==> src/rtl/slave_store_rmw.sv <==
// Sub-word store engine: read-modify-write of one memory word per request.
// Define STORE_MISALIGN_ERR_EN to reject misaligned/oversize requests through the ERR state.
module slave_store_rmw #(
    parameter int DATA_W = 32,
    parameter int ADDR_W = 32
) (
    input  logic              clk,
    input  logic              rst,
    input  logic              req_valid,
    output logic              req_ready,
    input  logic [ADDR_W-1:0] req_addr,
    input  logic [2:0]        req_size,
    input  logic [DATA_W-1:0] req_wdata,
    output logic [ADDR_W-1:0] mem_addr,
    output logic              mem_re,
    input  logic              mem_rvalid,
    input  logic [DATA_W-1:0] mem_rdata,
    output logic              mem_we,
    output logic [DATA_W-1:0] mem_wdata,
    output logic              done,
    output logic              err
);

    localparam int         NB      = DATA_W / 8;
    localparam int         OFF_W   = $clog2(NB);
    localparam logic [2:0] FULL_SZ = 3'(OFF_W);

    // IDLE accept | RD one-cycle read | WAIT await rvalid | WR merged write | ERR reject pulse
    typedef enum logic [2:0] {
        ST_IDLE = 3'd0,
        ST_RD   = 3'd1,
        ST_WAIT = 3'd2,
        ST_WR   = 3'd3
`ifdef STORE_MISALIGN_ERR_EN
        , ST_ERR = 3'd4
`endif
    } state_t;

    state_t                   state_q, state_d;
    logic [ADDR_W-OFF_W-1:0]  waddr_q;
    logic [OFF_W-1:0]         off_q;
    logic [2:0]               size_q;
    logic [DATA_W-1:0]        wdata_q;
    logic [DATA_W-1:0]        word_q;

    logic                     accept;
    logic [2:0]               sz_eff;
    logic [OFF_W-1:0]         off_raw;
    logic [OFF_W-1:0]         lane_mask;
    logic [OFF_W-1:0]         off_eff;
    logic                     is_full;
    logic [31:0]              lo;
    logic [31:0]              hi;
    logic [NB-1:0]            be;
    logic [DATA_W-1:0]        bit_mask;
    logic [DATA_W-1:0]        shifted;
    logic [DATA_W-1:0]        merged;

    assign accept  = req_valid && req_ready;
    assign off_raw = req_addr[OFF_W-1:0];
    assign sz_eff  = (req_size > FULL_SZ) ? FULL_SZ : req_size;
    assign is_full = (sz_eff == FULL_SZ);

    // Offset bits below the access size; masked off when misalignment is tolerated.
    always_comb begin
        lane_mask = '0;
        for (int i = 0; i < OFF_W; i++) begin
            lane_mask[i] = (32'(i) < 32'(sz_eff));
        end
    end

    assign off_eff = off_raw & ~lane_mask;

`ifdef STORE_MISALIGN_ERR_EN
    logic bad_req;
    assign bad_req = (req_size > FULL_SZ) || (|(off_raw & lane_mask));
`endif

    always_comb begin
        lo       = 32'(off_q);
        hi       = lo + (32'd1 << size_q);
        be       = '0;
        bit_mask = '0;
        for (int i = 0; i < NB; i++) begin
            be[i]              = (32'(i) >= lo) && (32'(i) < hi);
            bit_mask[8*i +: 8] = {8{be[i]}};
        end
        shifted = wdata_q << {off_q, 3'b000};
        merged  = (shifted & bit_mask) | (mem_rdata & ~bit_mask);
    end

    always_ff @(posedge clk) begin
        if (rst) begin
            state_q <= ST_IDLE;
        end else begin
            state_q <= state_d;
        end
    end

    always_comb begin
        state_d = state_q;
        case (state_q)
            ST_IDLE: begin
                if (accept) begin
                    if (is_full) state_d = ST_WR;
                    else         state_d = ST_RD;
`ifdef STORE_MISALIGN_ERR_EN
                    if (bad_req) state_d = ST_ERR;
`endif
                end
            end
            ST_RD:   state_d = ST_WAIT;
            ST_WAIT: if (mem_rvalid) state_d = ST_WR;
            ST_WR:   state_d = ST_IDLE;
`ifdef STORE_MISALIGN_ERR_EN
            ST_ERR:  state_d = ST_IDLE;
`endif
            default: state_d = ST_IDLE;
        endcase
    end

    always_comb begin
        req_ready = 1'b0;
        mem_re    = 1'b0;
        mem_we    = 1'b0;
        done      = 1'b0;
        err       = 1'b0;
        mem_addr  = '0;
        mem_wdata = '0;
        case (state_q)
            ST_IDLE: req_ready = 1'b1;
            ST_RD: begin
                mem_re   = 1'b1;
                mem_addr = {waddr_q, {OFF_W{1'b0}}};
            end
            ST_WAIT: mem_addr = {waddr_q, {OFF_W{1'b0}}};
            ST_WR: begin
                mem_we    = 1'b1;
                done      = 1'b1;
                mem_addr  = {waddr_q, {OFF_W{1'b0}}};
                mem_wdata = word_q;
            end
`ifdef STORE_MISALIGN_ERR_EN
            ST_ERR:  err = 1'b1;
`endif
            default: ;
        endcase
    end

    // word_q starts as the store data so the full-word path needs no merge.
    always_ff @(posedge clk) begin
        if (rst) begin
            waddr_q <= '0;
            off_q   <= '0;
            size_q  <= '0;
            wdata_q <= '0;
            word_q  <= '0;
        end else begin
            if (accept) begin
                waddr_q <= req_addr[ADDR_W-1:OFF_W];
                off_q   <= off_eff;
                size_q  <= sz_eff;
                wdata_q <= req_wdata;
                word_q  <= req_wdata;
            end
            if (state_q == ST_WAIT && mem_rvalid) begin
                word_q <= merged;
            end
        end
    end

endmodule
==> config.mk <==
export PLATFORM = ihp-sg13g2
export DESIGN_NAME = slave_store_rmw
export DESIGN_NICKNAME = d
export VERILOG_FILES = /design/src/rtl/slave_store_rmw.sv
export SDC_FILE = /design/constraint.sdc
export NUM_CORES = 1
export LEC_CHECK = 0
export BUFFER_PORTS_ARGS = -buffer_cell sg13g2_buf_4
export CORE_AREA = 20 20 138 199
export DETAILED_ROUTE_END_ITERATION = 16
export DIE_AREA = 0 0 158 219
export MAX_ROUTING_LAYER = Metal4
export PLACE_DENSITY_LB_ADDON = 0.15
export SETUP_SLACK_MARGIN = 0.02
export SYNTH_ARGS = -nofsm -noshare
export SYNTH_HDL_FRONTEND = slang
export SYNTH_SLANG_ARGS = --single-unit
==> constraint.sdc <==
create_clock -name clk -period 1.1 [get_ports clk]
set_input_delay 0 -clock clk [delete_from_list [all_inputs] [get_ports clk]]
set_output_delay 0 -clock clk [all_outputs]
set_load 0.005 [all_outputs]
==> results.sh, run 1 <==
export IMPL_min_delay_path_depth=5
export IMPL_clkLatencyLatePin_ns=0.30
export IMPL_grt_pass1_wl_um=50060
export IMPL_hold_start="mem_rdata[22]"
export IMPL_syn_instance_count=736
export IMPL_synth_top_area_cell="dfrbpq_1"
export IMPL_synthFlopType="dfrbpq_1"
export IMPL_netlist_top_cells_area="dfrbpq_1, a21oi_1, nand2_1"
export IMPL_cts_buffer_depth=2
export IMPL_slew_violations=0
export IMPL_worst_pin_slew_ns=0.2658
export IMPL_power_leakage_nw=371.3
export IMPL_final_core_util_pct=87.03
export IMPL_power_frac_comb_pct=18.3
export IMPL_cts_inserted_buffers=17
export IMPL_outcome="complete, but fails checks"
export IMPL_violations="fanout limit, setup timing"
export IMPL_hold_end="word_q[22]"
export IMPL_stdcell_area_mm2=0.01780
export IMPL_clock_sinks=100
export IMPL_die_x_um=158
export IMPL_root_buffer="buf_8"
export IMPL_ir_worst_vdd_uv=20420
export IMPL_cts_tree="done"
export IMPL_rrSetupSlack_ns=-0.06
export IMPL_nWellTaps=0
export IMPL_clk_pin_slew_ns=0.03
export IMPL_via_per_inst=5.881
export IMPL_place_gp_congestion=0.7460
export IMPL_grt_max_degree=17
export IMPL_yosysTopAreaCellShare_pct=43.79
export IMPL_fin_crit_ns=1.161
export IMPL_h_tree_depth=4
export IMPL_dp_hpwl_um=23790
export IMPL_p_per_area_mw_per_mm2=603.3
export IMPL_ant_nets=0
export IMPL_drive_gt1_share_pct=23.52
export IMPL_crit_path_max_fanout=5
export IMPL_setup_viol=18
export IMPL_grt_pass1_vias=6987
export IMPL_crit_path_start_kind="flop"
export IMPL_die_height_um=219
export IMPL_synth_area_mm2=0.01119
export IMPL_netSwitchingFraction_pct=20.22
export IMPL_hold_viol=0
export IMPL_num_vias=7051
export IMPL_cp_required_ns=1.26
export IMPL_core_mm2=0.02045
export IMPL_p_seq_share_pct=50.5
export IMPL_ys_warn_count=1
export IMPL_start_util_pct=54.71
export IMPL_rsz0062_at_grt="yes"
export IMPL_clkPwrFrac_pct=31.3
export IMPL_postPlaceCellArea_mm2=0.01459
export IMPL_rows=46
export IMPL_hp_class="primary input to flop"
export IMPL_endpoint_kind="flop"
export IMPL_dieArea_mm2=0.03460
export IMPL_fin_nets=1292
export IMPL_post_route_period_util_pct=105.6
export IMPL_fin_ws_ns=-0.06122
export IMPL_antennaDiodeCount=0
export IMPL_synth_cell_type_count=30
export IMPL_track_usage_pct=17.77
export IMPL_overflow=0
export IMPL_r2r_start="state_q[0]"
export IMPL_drc=0
export IMPL_ys_seq_elements=100
export IMPL_wl_per_cell_um=28.48
export IMPL_area_delta_synth_final_pct=59.07
export IMPL_intPower_mw=8.566
export IMPL_num_io_pins=172
export IMPL_ys_seq_area_share_pct=43.79
export IMPL_maxSlewHeadroom_pct=89.40
export IMPL_drt_total_wl_um=34150
export IMPL_worstPathArrival_ns=1.32
export IMPL_drv_cap=0
export IMPL_fmax_mhz=861.2
export IMPL_p_switching_mw=2.171
export IMPL_syn_avg_cell_area_um2=15.20
export IMPL_numPortBuffers=168
export IMPL_antenna_found_initial=0
export IMPL_clock_skew_ns=0.006357
export IMPL_drtIter0Drc=567
export IMPL_drv_fanout=1
export IMPL_r2r_end="word_q[19]"
export IMPL_rr_worst_depth=7
export IMPL_crit_type="flop to flop"
export IMPL_dr_pass1_iters=4
==> stage by stage <==
step           hold slack [ns]  setup slack [ns]  total power [mW]  std cells  setup TNS (ns)
6_report               0.02869          -0.06122             10.74       1199         -0.2410
5_1_grt                0.01309          -0.08520             11.06       1199          -1.951
4_1_cts               0.002108          -0.01762             10.51       1167         -0.1684
3_5_place_dp            0.1702          -0.05645             6.861       1041        -0.07546
3_3_place_gp            0.1619          -0.05006             6.812       1041        -0.05006
2_1_floorplan           0.1058            0.1766             6.267        837               0
==> state kept, by name (all words and copies together), names as in the netlist <==
name	flops
off_q	2
waddr_q	30
word_q	32
wdata_q	32
state_q	2
size_q	2
==> repair_timing <==
item                                    4_1_cts  5_1_grt
hold buffers                                 88        1
gates resized for setup                      54       49
endpoints found under the setup margin       99      107
hold endpoints to repair                     91        1
setup buffers                                 9       33
pin swaps                                     3       15
==> layout by cell type, fill, tap and decap left out, types with 2 or more instances in the layout <==
cell / synthesis / routed
a21o_1: 18 / 17
a21oi_1: 115 / 113
a21oi_2: 2 / 4
a221oi_1: 24 / 24
and2_1: 28 / 27
buf_1: 24 / 78
buf_16: 1 / 21
buf_2: 24 / 25
buf_4: 13 / 172
buf_8: 9 / 36
dfrbpq_1: 100 / 96
dfrbpq_2: 0 / 4
dlygate4sd3_1: 0 / 89
inv_1: 44 / 55
mux2_1: 24 / 24
mux4_1: 8 / 8
nand2_1: 135 / 135
nand2_2: 2 / 2
nand2b_1: 16 / 16
nand3_1: 10 / 10
nand3b_1: 25 / 25
nor2_1: 14 / 12
nor2_2: 2 / 4
nor2b_1: 31 / 29
nor2b_2: 0 / 2
nor3_1: 19 / 12
nor3_2: 0 / 7
o21ai_1: 42 / 42
tiehi: 1 / 100
tielo: 1 / 3
==> cell usage after synthesis, types with 8 or more instances <==
master    instances
buf_2            24
and2_1           28
inv_1            44
a21o_1           18
dfrbpq_1        100
mux4_1            8
nand2_1         135
nand2b_1         16
a21oi_1         115
nor3_1           19
nor2_1           14
buf_8             9
nand3b_1         25
nand3_1          10
mux2_1           24
nor2b_1          31
buf_4            13
buf_1            24
o21ai_1          42
a221oi_1         24
==> layout make-up <==
| class | instances | area (um^2) |
|---|---|---|
| Clock inverter | 12 | 65.32 |
| Sequential cell | 100 | 4906 |
| Clock buffer | 17 | 749.3 |
| Timing Repair Buffer | 404 | 5795 |
| Tie cell | 103 | 747.5 |
| Inverter | 45 | 263.1 |
| Fill cell | 600 | 2653 |
| Multi-Input combinational cell | 518 | 5269 |
==> routing by layer <==
metal	track usage [%]	routed length (um)	share of wire, %
Metal2	34.46	18330	54
Metal3	17.73	13060	38
Metal4	1.111	2760	8.1
Metal5	-	0	0
==> worst max-delay path by stage <==
| stage | startpoint | to | slack [ns] | cells after the start |
|---|---|---|---|---|
| finish | state_q[0] | word_q[19] | -0.06 | 7 |
| detailed placement | off_q[0] | word_q[20] | -0.06 | 4 |
| floorplan | state_q[0] | off_q[0] | 0.18 | 7 |
| global route | state_q[0] | word_q[19] | -0.09 | 7 |
| global placement | off_q[0] | word_q[20] | -0.05 | 4 |
| CTS | state_q[0] | mem_wdata[27] | -0.02 | 7 |
==> logic make-up (layout without fill, tap and decap cells) <==
| kind of cell | after synthesis | in the layout | synth area share (%) |
|---|---|---|---|
| DFF | 100 | 100 | 43.79 |
| and+or+nand+nor | 285 | 285 | 21.62 |
| AOI/OAI and AO/OA | 201 | 201 | 18.15 |
| buffers and inverters | 116 | 478 | 9.698 |
| muxes | 32 | 32 | 6.617 |
| other | 2 | 103 | 0.1297 |
==> critical path, cell delays in order (launching register included) <==
cell	delay (ns)
dfrbpq_2	0.20
buf_2	0.11
nand3b_1	0.20
buf_4	0.14
buf_4	0.09
nor2_1	0.08
a221oi_1	0.11
a21oi_1	0.11
==> power by group through the flow <==
stage	Clock [mW]	Combinational, mW	Sequential (mW)
global placement	0	1.38	5.44
floorplan	0	0.871	5.40
detailed placement	0	1.41	5.45
global route	3.53	2.10	5.43
CTS	3.36	1.74	5.41
finish	3.36	1.96	5.42
No activity file was read; power rests on OpenSTA's default activity.
==> inputs of run 2 (changes only) <==
- PLACE_DENSITY: not set -> 0.79
- PLACE_DENSITY_LB_ADDON: 0.15 -> not set
==> run 2 against run 1 <==
The run ends with fanout limit unresolved. Global-route usage decreased by 1.0 points. Register-to-register slack improved by 0.08 ns. Critical path depth decreased by 1. First-iteration DRC count decreased by 15%. Routed wire length decreased by 4.6%. Critical path type unchanged. Clock power about the same. Combinational power decreased by 4%. Cell count decreased by 2.5%. Die area unchanged.
==> results.sh, run 2 (synthesized netlist as in run 1, its figures left out) <==
export IMPL_num_io_pins=172
export IMPL_num_vias=6867
export IMPL_drive_gt1_share_pct=25.66
export IMPL_violations="fanout limit"
export IMPL_critical_path_slowest_cell="dfrbpq_2"
export IMPL_drv_fanout=1
export IMPL_dp_hpwl_um=23630
export IMPL_outcome="complete, but fails checks"
export IMPL_stdcell_area_mm2=0.01757
export IMPL_nWellTaps=0
export IMPL_grt_pass1_vias=6695
export IMPL_p_per_area_mw_per_mm2=606.7
export IMPL_grt_util_metal2_pct=31.55
export IMPL_crit_type="flop to flop"
export IMPL_fin_nets=1262
export IMPL_post_route_period_util_pct=98.02
export IMPL_dieArea_mm2=0.03460
export IMPL_busiest_layer="Metal2"
export IMPL_mostFrequentLayoutCells="buf_4, nand2_1, a21oi_1, tiehi, dfrbpq_1"
export IMPL_core_mm2=0.02045
export IMPL_clock_skew_ns=0.006857
export IMPL_overflow=0
export IMPL_mostFrequentLayoutCell="buf_4"
export IMPL_drc=0
export IMPL_hold_start="mem_rdata[7]"
export IMPL_area_delta_synth_final_pct=57.01
export IMPL_metal4_usage_pct=1.228
export IMPL_antenna_found_initial=0
export IMPL_drt_total_wl_um=32580
export IMPL_clkLatencyLatePin_ns=0.30
export IMPL_cts_buffer_depth=2
export IMPL_metal4_wirelength_um=2627
export IMPL_dr_pass1_iters=4
export IMPL_slew_violations=0
export IMPL_r2r_start="state_q[0]"
export IMPL_grt_pass1_wl_um=47580
export IMPL_fin_crit_ns=1.078
export IMPL_rows=46
export IMPL_setup_viol=0
export IMPL_crit_path_start_kind="flop"
export IMPL_clk_pin_slew_ns=0.03
export IMPL_antennaDiodeCount=0
export IMPL_hold_viol=0
export IMPL_cts_tree="done"
export IMPL_power_leakage_nw=378.3
export IMPL_root_buffer="buf_8"
export IMPL_via_per_inst=5.874
export IMPL_place_gp_congestion=0.7480
export IMPL_crit_path_max_fanout=8
export IMPL_drv_cap=0
export IMPL_metal3_usage_pct=17.31
export IMPL_postPlaceCellArea_mm2=0.01452
export IMPL_ant_nets=0
export IMPL_numPortBuffers=168
export IMPL_worstPathArrival_ns=1.25
export IMPL_routed_wl_metal3_um=13070
export IMPL_clock_sinks=100
export IMPL_worst_path_buf_inv=2
export IMPL_die_height_um=219
export IMPL_cp_top_family="simple AND/OR/NAND/NOR gates"
export IMPL_metal2Wirelength_um=16880
export IMPL_cp_cell_sequence="nor2_2 -> and2_2 -> buf_8 -> buf_4 -> a21oi_1 -> a21oi_1"
export IMPL_rsz0062_at_grt="yes"
export IMPL_regArea_mm2=0.004904
export IMPL_die_x_um=158
export IMPL_h_tree_depth=4
export IMPL_cpPeakStageDelay_ns=0.22
export IMPL_drtIter0Drc=481
export IMPL_endpoint_kind="flop"
export IMPL_start_util_pct=54.71
export IMPL_worst_path_most_repeated_cell="a21oi_1"
export IMPL_cp_required_ns=1.27
export IMPL_ir_worst_vdd_uv=22300
export IMPL_maxSlewHeadroom_pct=87.88
export IMPL_multi_input_comb_area_mm2=0.005365
export IMPL_whs_ns=0.009545
export IMPL_num_fill_cells=633
export IMPL_fmax_mhz=927.5
export IMPL_worst_pin_slew_ns=0.3038
export IMPL_cts_inserted_buffers=17
export IMPL_reg_top3="wdata_q x32, word_q x32, waddr_q x30"
export IMPL_grt_max_degree=17
export IMPL_hp_class="primary input to flop"
export IMPL_wl_per_cell_um=27.87
export IMPL_startpoint="state_q[0]"
export IMPL_track_usage_pct=16.74
run 2: power breakdown:
| group | internal (mW) | switching, mW | total (mW) |
|---|---|---|---|
| combinational | 1.04 | 0.852 | 1.89 |
| clock | 2.21 | 1.14 | 3.35 |
| sequential | 5.28 | 0.133 | 5.41 |
run 2: path summary, 6_finish.rpt:
path / to / slack, ns / depth (start not counted)
worst max-delay path: word_q[1] / 0.02 / 6
worst min-delay path: word_q[7] / 0.01 / 4
worst max register to register: word_q[1] / 0.02 / 6
worst min register to register: waddr_q[24] / 0.30 / 2
run 2: what timing repair did:
item                                   4_1_cts  5_1_grt
gates resized for setup                     29       95
setup endpoints to repair                   81      132
pin swaps                                    2        8
endpoints found under the hold margin       89        0
hold buffers                                87        0
setup buffers                                4       10
run 2: metal layers:
metal,part of all wire [%],up-vias
Metal5,0,-
Metal4,8.1,0
Metal3,40,347
Metal2,52,3182
Metal1,-,3338
run 2: per-stage QoR:
| stage | util (%) | TNS [ns] | power, mW | worst slack, ns | instances |
|---|---|---|---|---|---|
| 2_1_floorplan | - | 0 | 6.267 | 0.1766 | 837 |
| 3_3_place_gp | 70.99 | 0 | 6.768 | 0.04516 | 1039 |
| 3_5_place_dp | 70.99 | -0.005772 | 6.815 | -0.005698 | 1039 |
| 4_1_cts | 82.66 | 0 | 10.39 | 0.02076 | 1159 |
| 5_1_grt | 85.90 | -0.6117 | 10.97 | -0.05212 | 1169 |
| 6_report | 85.90 | 0 | 10.66 | 0.02178 | 1169 |
run 2: final cells by class:
class	count	area share (%)
Clock buffer	17	4.266
Tie cell	103	4.256
Sequential cell	100	27.92
Inverter	45	1.436
Clock inverter	12	0.3719
Multi-Input combinational cell	518	30.54
Timing Repair Buffer	374	31.21
run 2: worst min-delay path: cells and delay by family:
family / cells / cell delay, ns
multiplexers: 1 / 0.09
AO/OA/AOI/OAI: 2 / 0.09
buffers and inverters: 1 / 0.06
==> inputs of run 3 (changes only) <==
- clock period: 1.1 -> 1 ns (I/O delays scaled with it)
==> run 3 against run 2 <==
The run now fails in global routing (5_1_grt). Synthesized area did not move. Synthesized cell count did not move.
==> results.sh, run 3 <==
export IMPL_outcome="aborted with a tool error"
export IMPL_haltStage="global routing (5_1_grt)"
export IMPL_error="[ERROR DPL-0038] Utilization greater than 100%, impossible to legalize"
export IMPL_synth_most_common_cell="nand2_1"
export IMPL_dp_hpwl_um=24320
export IMPL_worstEndpointType="sequential cell input"
export IMPL_worst_endpoint="waddr_q[13]$_SDFFE_PP0P_/D"
export IMPL_synth_top_area_cell="dfrbpq_1"
export IMPL_cts_inserted_buffers=17
export IMPL_ys_seq_area_share_pct=43.79
export IMPL_num_io_pins=172
export IMPL_h_tree_depth=4
export IMPL_synthMuxAreaShare_pct=6.617
export IMPL_synth_compound_area_share_pct=18.15
export IMPL_synth_xor_area_share_pct=0
export IMPL_synth_cell_type_count=30
export IMPL_syn_instance_count=736
export IMPL_syn_avg_cell_area_um2=15.20
export IMPL_die_x_um=158
export IMPL_rows=46
export IMPL_cts_buffer_depth=2
export IMPL_synthFlopType="dfrbpq_1"
export IMPL_die_height_um=219
export IMPL_yosysTopAreaCellShare_pct=43.79
export IMPL_ys_seq_elements=100
export IMPL_numPortBuffers=168
export IMPL_synth_simple_area_share_pct=21.62
export IMPL_grt_max_degree=17
export IMPL_clock_sinks=100
export IMPL_place_gp_congestion=0.7561
export IMPL_synth_comb_area_leader="simple AND/OR/NAND/NOR gates"
export IMPL_root_buffer="buf_8"
export IMPL_postPlaceCellArea_mm2=0.01474
export IMPL_start_util_pct=54.71
export IMPL_ys_warn_count=1
export IMPL_netlist_top_cells_area="dfrbpq_1, a21oi_1, nand2_1"
export IMPL_synth_common_cells="nand2_1, a21oi_1, dfrbpq_1"
export IMPL_synth_area_mm2=0.01119
run 3: what timing repair did:
| item | 4_1_cts |
|---|---|
| pin swaps | 97 |
| hold endpoints to repair | 89 |
| resized for setup | 284 |
| hold buffers | 88 |
| setup buffers | 37 |
| setup endpoints to repair | 146 |
run 3: stage by stage:
stage	worst slack, ns	std cells	utilization (%)	hold slack (ns)	TNS [ns]
floorplan	0.07663	837	-	0.1058	0
global placement	-0.02417	1055	72.09	0.1701	-0.2490
detailed placement	-0.1110	1055	72.09	0.1744	-3.652
CTS	-0.1041	1206	94.03	0.002201	-4.590
run 3: cell families after synthesis:
family | after synthesis
muxes | 32
DFF | 100
AOI/OAI and AO/OA | 201
and+or+nand+nor | 285
buffers and inverters | 116
other | 2
==> inputs of run 4 (changes only) <==
- CORE_AREA: 20 20 138 199 -> 20 20 189 192
- DIE_AREA: 0 0 158 219 -> 0 0 209 212
- MAX_ROUTING_LAYER: Metal4 -> not set
- PLACE_DENSITY: 0.79 -> not set
- PLACE_DENSITY_LB_ADDON: not set -> 0.15
- SETUP_SLACK_MARGIN: 0.02 -> not set
==> run 4 against run 3 <==
The flow now finishes, with violations (fanout limit, setup timing).
==> results.sh, run 4 (synthesized netlist as in run 1, its figures left out) <==
export IMPL_multi_input_comb_area_mm2=0.006024
export IMPL_clock_sinks=100
export IMPL_metal4_wirelength_um=802
export IMPL_die_x_um=209
export IMPL_fin_nets=1298
export IMPL_p_per_area_mw_per_mm2=630.7
export IMPL_drt_total_wl_um=32030
export IMPL_drv_fanout=1
export IMPL_mostFrequentLayoutCells="buf_4, nand2_2, tiehi, dfrbpq_1, dlygate4sd3_1"
export IMPL_grt_max_degree=17
export IMPL_rr_worst_depth=8
export IMPL_numPortBuffers=168
export IMPL_via_per_inst=5.361
export IMPL_crit_type="flop to flop"
export IMPL_crit_path_start_kind="flop"
export IMPL_mostFrequentLayoutCell="buf_4"
export IMPL_power_leakage_nw=742.6
export IMPL_maxSlewHeadroom_pct=87.45
export IMPL_grt_pass1_vias=6896
export IMPL_dp_hpwl_um=23570
export IMPL_endpoint_kind="flop"
export IMPL_rsz0062_at_grt="yes"
export IMPL_grt_pass1_wl_um=48900
export IMPL_root_buffer="buf_8"
export IMPL_post_route_period_util_pct=112.7
export IMPL_num_io_pins=172
export IMPL_dieArea_mm2=0.04431
export IMPL_drtIter0Drc=373
export IMPL_ant_nets=0
export IMPL_track_usage_pct=9.677
export IMPL_worstPathArrival_ns=1.31
export IMPL_die_height_um=212
export IMPL_place_gp_congestion=0.5789
export IMPL_reg_top3="wdata_q x32, word_q x32, waddr_q x30"
export IMPL_cts_buffer_depth=2
export IMPL_r2r_start="state_q[0]"
export IMPL_cts_tree="done"
export IMPL_cp_cell_sequence="buf_8 -> buf_1 -> buf_8 -> nand3b_1 -> buf_4 -> buf_8 -> o21ai_1 -> a21oi_1"
export IMPL_start_util_pct=39.92
export IMPL_dr_pass1_iters=4
export IMPL_clk_pin_slew_ns=0.03
export IMPL_hp_class="primary input to flop"
export IMPL_h_tree_depth=4
export IMPL_r2r_end="word_q[7]"
export IMPL_top_layer="Metal4"
export IMPL_core_mm2=0.02802
export IMPL_fmax_mhz=887.5
export IMPL_area_delta_synth_final_pct=75.41
export IMPL_drive_gt1_share_pct=40.58
export IMPL_drc=0
export IMPL_metal2Wirelength_um=17560
export IMPL_crit_path_max_fanout=8
export IMPL_regArea_mm2=0.004906
export IMPL_fin_ws_ns=-0.1267
export IMPL_stdcell_count=1205
export IMPL_nWellTaps=0
export IMPL_critical_path_slowest_cell="dfrbpq_2"
export IMPL_cts_inserted_buffers=17
export IMPL_setup_tns_ns=-14.63
export IMPL_violations="fanout limit, setup timing"
export IMPL_hold_viol=0
export IMPL_rows=44
export IMPL_outcome="complete, but fails checks"
export IMPL_cp_required_ns=1.18
export IMPL_antenna_found_initial=0
export IMPL_rrSetupSlack_ns=-0.13
export IMPL_num_vias=6460
export IMPL_drv_cap=0
export IMPL_cpPeakStageDelay_ns=0.19
export IMPL_overflow=0
export IMPL_startpoint="state_q[0]"
export IMPL_clock_skew_ns=0.008475
export IMPL_dp_cells=1060
export IMPL_num_fill_cells=1245
export IMPL_setup_viol=165
export IMPL_ir_worst_vdd_uv=15230
export IMPL_clkLatencyLatePin_ns=0.31
export IMPL_slew_violations=0
export IMPL_worst_pin_slew_ns=0.3148
export IMPL_fin_crit_ns=1.127
export IMPL_worst_path_most_repeated_cell="buf_8"
export IMPL_wl_per_cell_um=26.58
export IMPL_crit_end="word_q[7]"
export IMPL_routed_wl_metal3_um=13660
export IMPL_antennaDiodeCount=0
run 4: per-layer routing:
layer,vias up,GRT usage [%]
Metal5,-,0
Metal4,0,0
Metal3,135,14.76
Metal2,2915,25.21
Metal1,3410,-
run 4: through the flow:
stage          cell area [um^2]  setup WS, ns  utilization [%]  hold slack [ns]  power (mW)
3_3_place_gp              14800      -0.06748            52.83           0.1711       7.577
6_report                  19620       -0.1267            70.03         0.006853       12.38
2_1_floorplan             11920       0.07663                -           0.1058       6.893
5_1_grt                   19620       -0.2173            70.03         0.006499       12.79
3_5_place_dp              14800      -0.08966            52.83           0.1721       7.588
4_1_cts                   19120       -0.1669            68.23         0.001411       12.27
run 4: critical path: cells and delay by family, from the launching register on:
family,cells,cell delay [ns]
DFF,1,0.19
AOI/OAI and AO/OA,2,0.14
buffers and inverters,5,0.48
and+or+nand+nor,1,0.19
run 4: final cells by class:
type / instances / area share, %
multi-input combinational: 518 / 30.70
clock buffer: 17 / 3.818
timing repair buffer: 410 / 35.02
tie: 103 / 3.809
inverter: 45 / 1.322
clock inverter: 12 / 0.3328
sequential: 100 / 25.00
run 4: worst min-delay path by stage:
| stage | startpoint | to | slack [ns] | depth (start not counted) |
|---|---|---|---|---|
| after floorplan | req_addr[2] | waddr_q[0] | 0.11 | 2 |
| after global placement | rst | wdata_q[10] | 0.17 | 2 |
| after detailed placement | rst | wdata_q[10] | 0.17 | 2 |
| after CTS | mem_rdata[17] | word_q[17] | 0.001 | 5 |
| after global routing | mem_rdata[17] | word_q[17] | 0.006 | 5 |
| final | req_size[2] | off_q[1] | 0.007 | 4 |
run 4: timing repair:
item,4_1_cts,5_1_grt
pin swaps,80,43
hold endpoints to repair,89,0
gates resized for setup,282,77
hold buffers,91,0
cloned,0,0
setup buffers,18,10
endpoints found under the setup margin,140,165
run 4: power breakdown:
group	internal (mW)	total, mW	switching [mW]
registers	5.81	5.96	0.154
clock network	2.43	3.69	1.26
logic	1.63	2.72	1.09
total	9.88	12.4	2.50
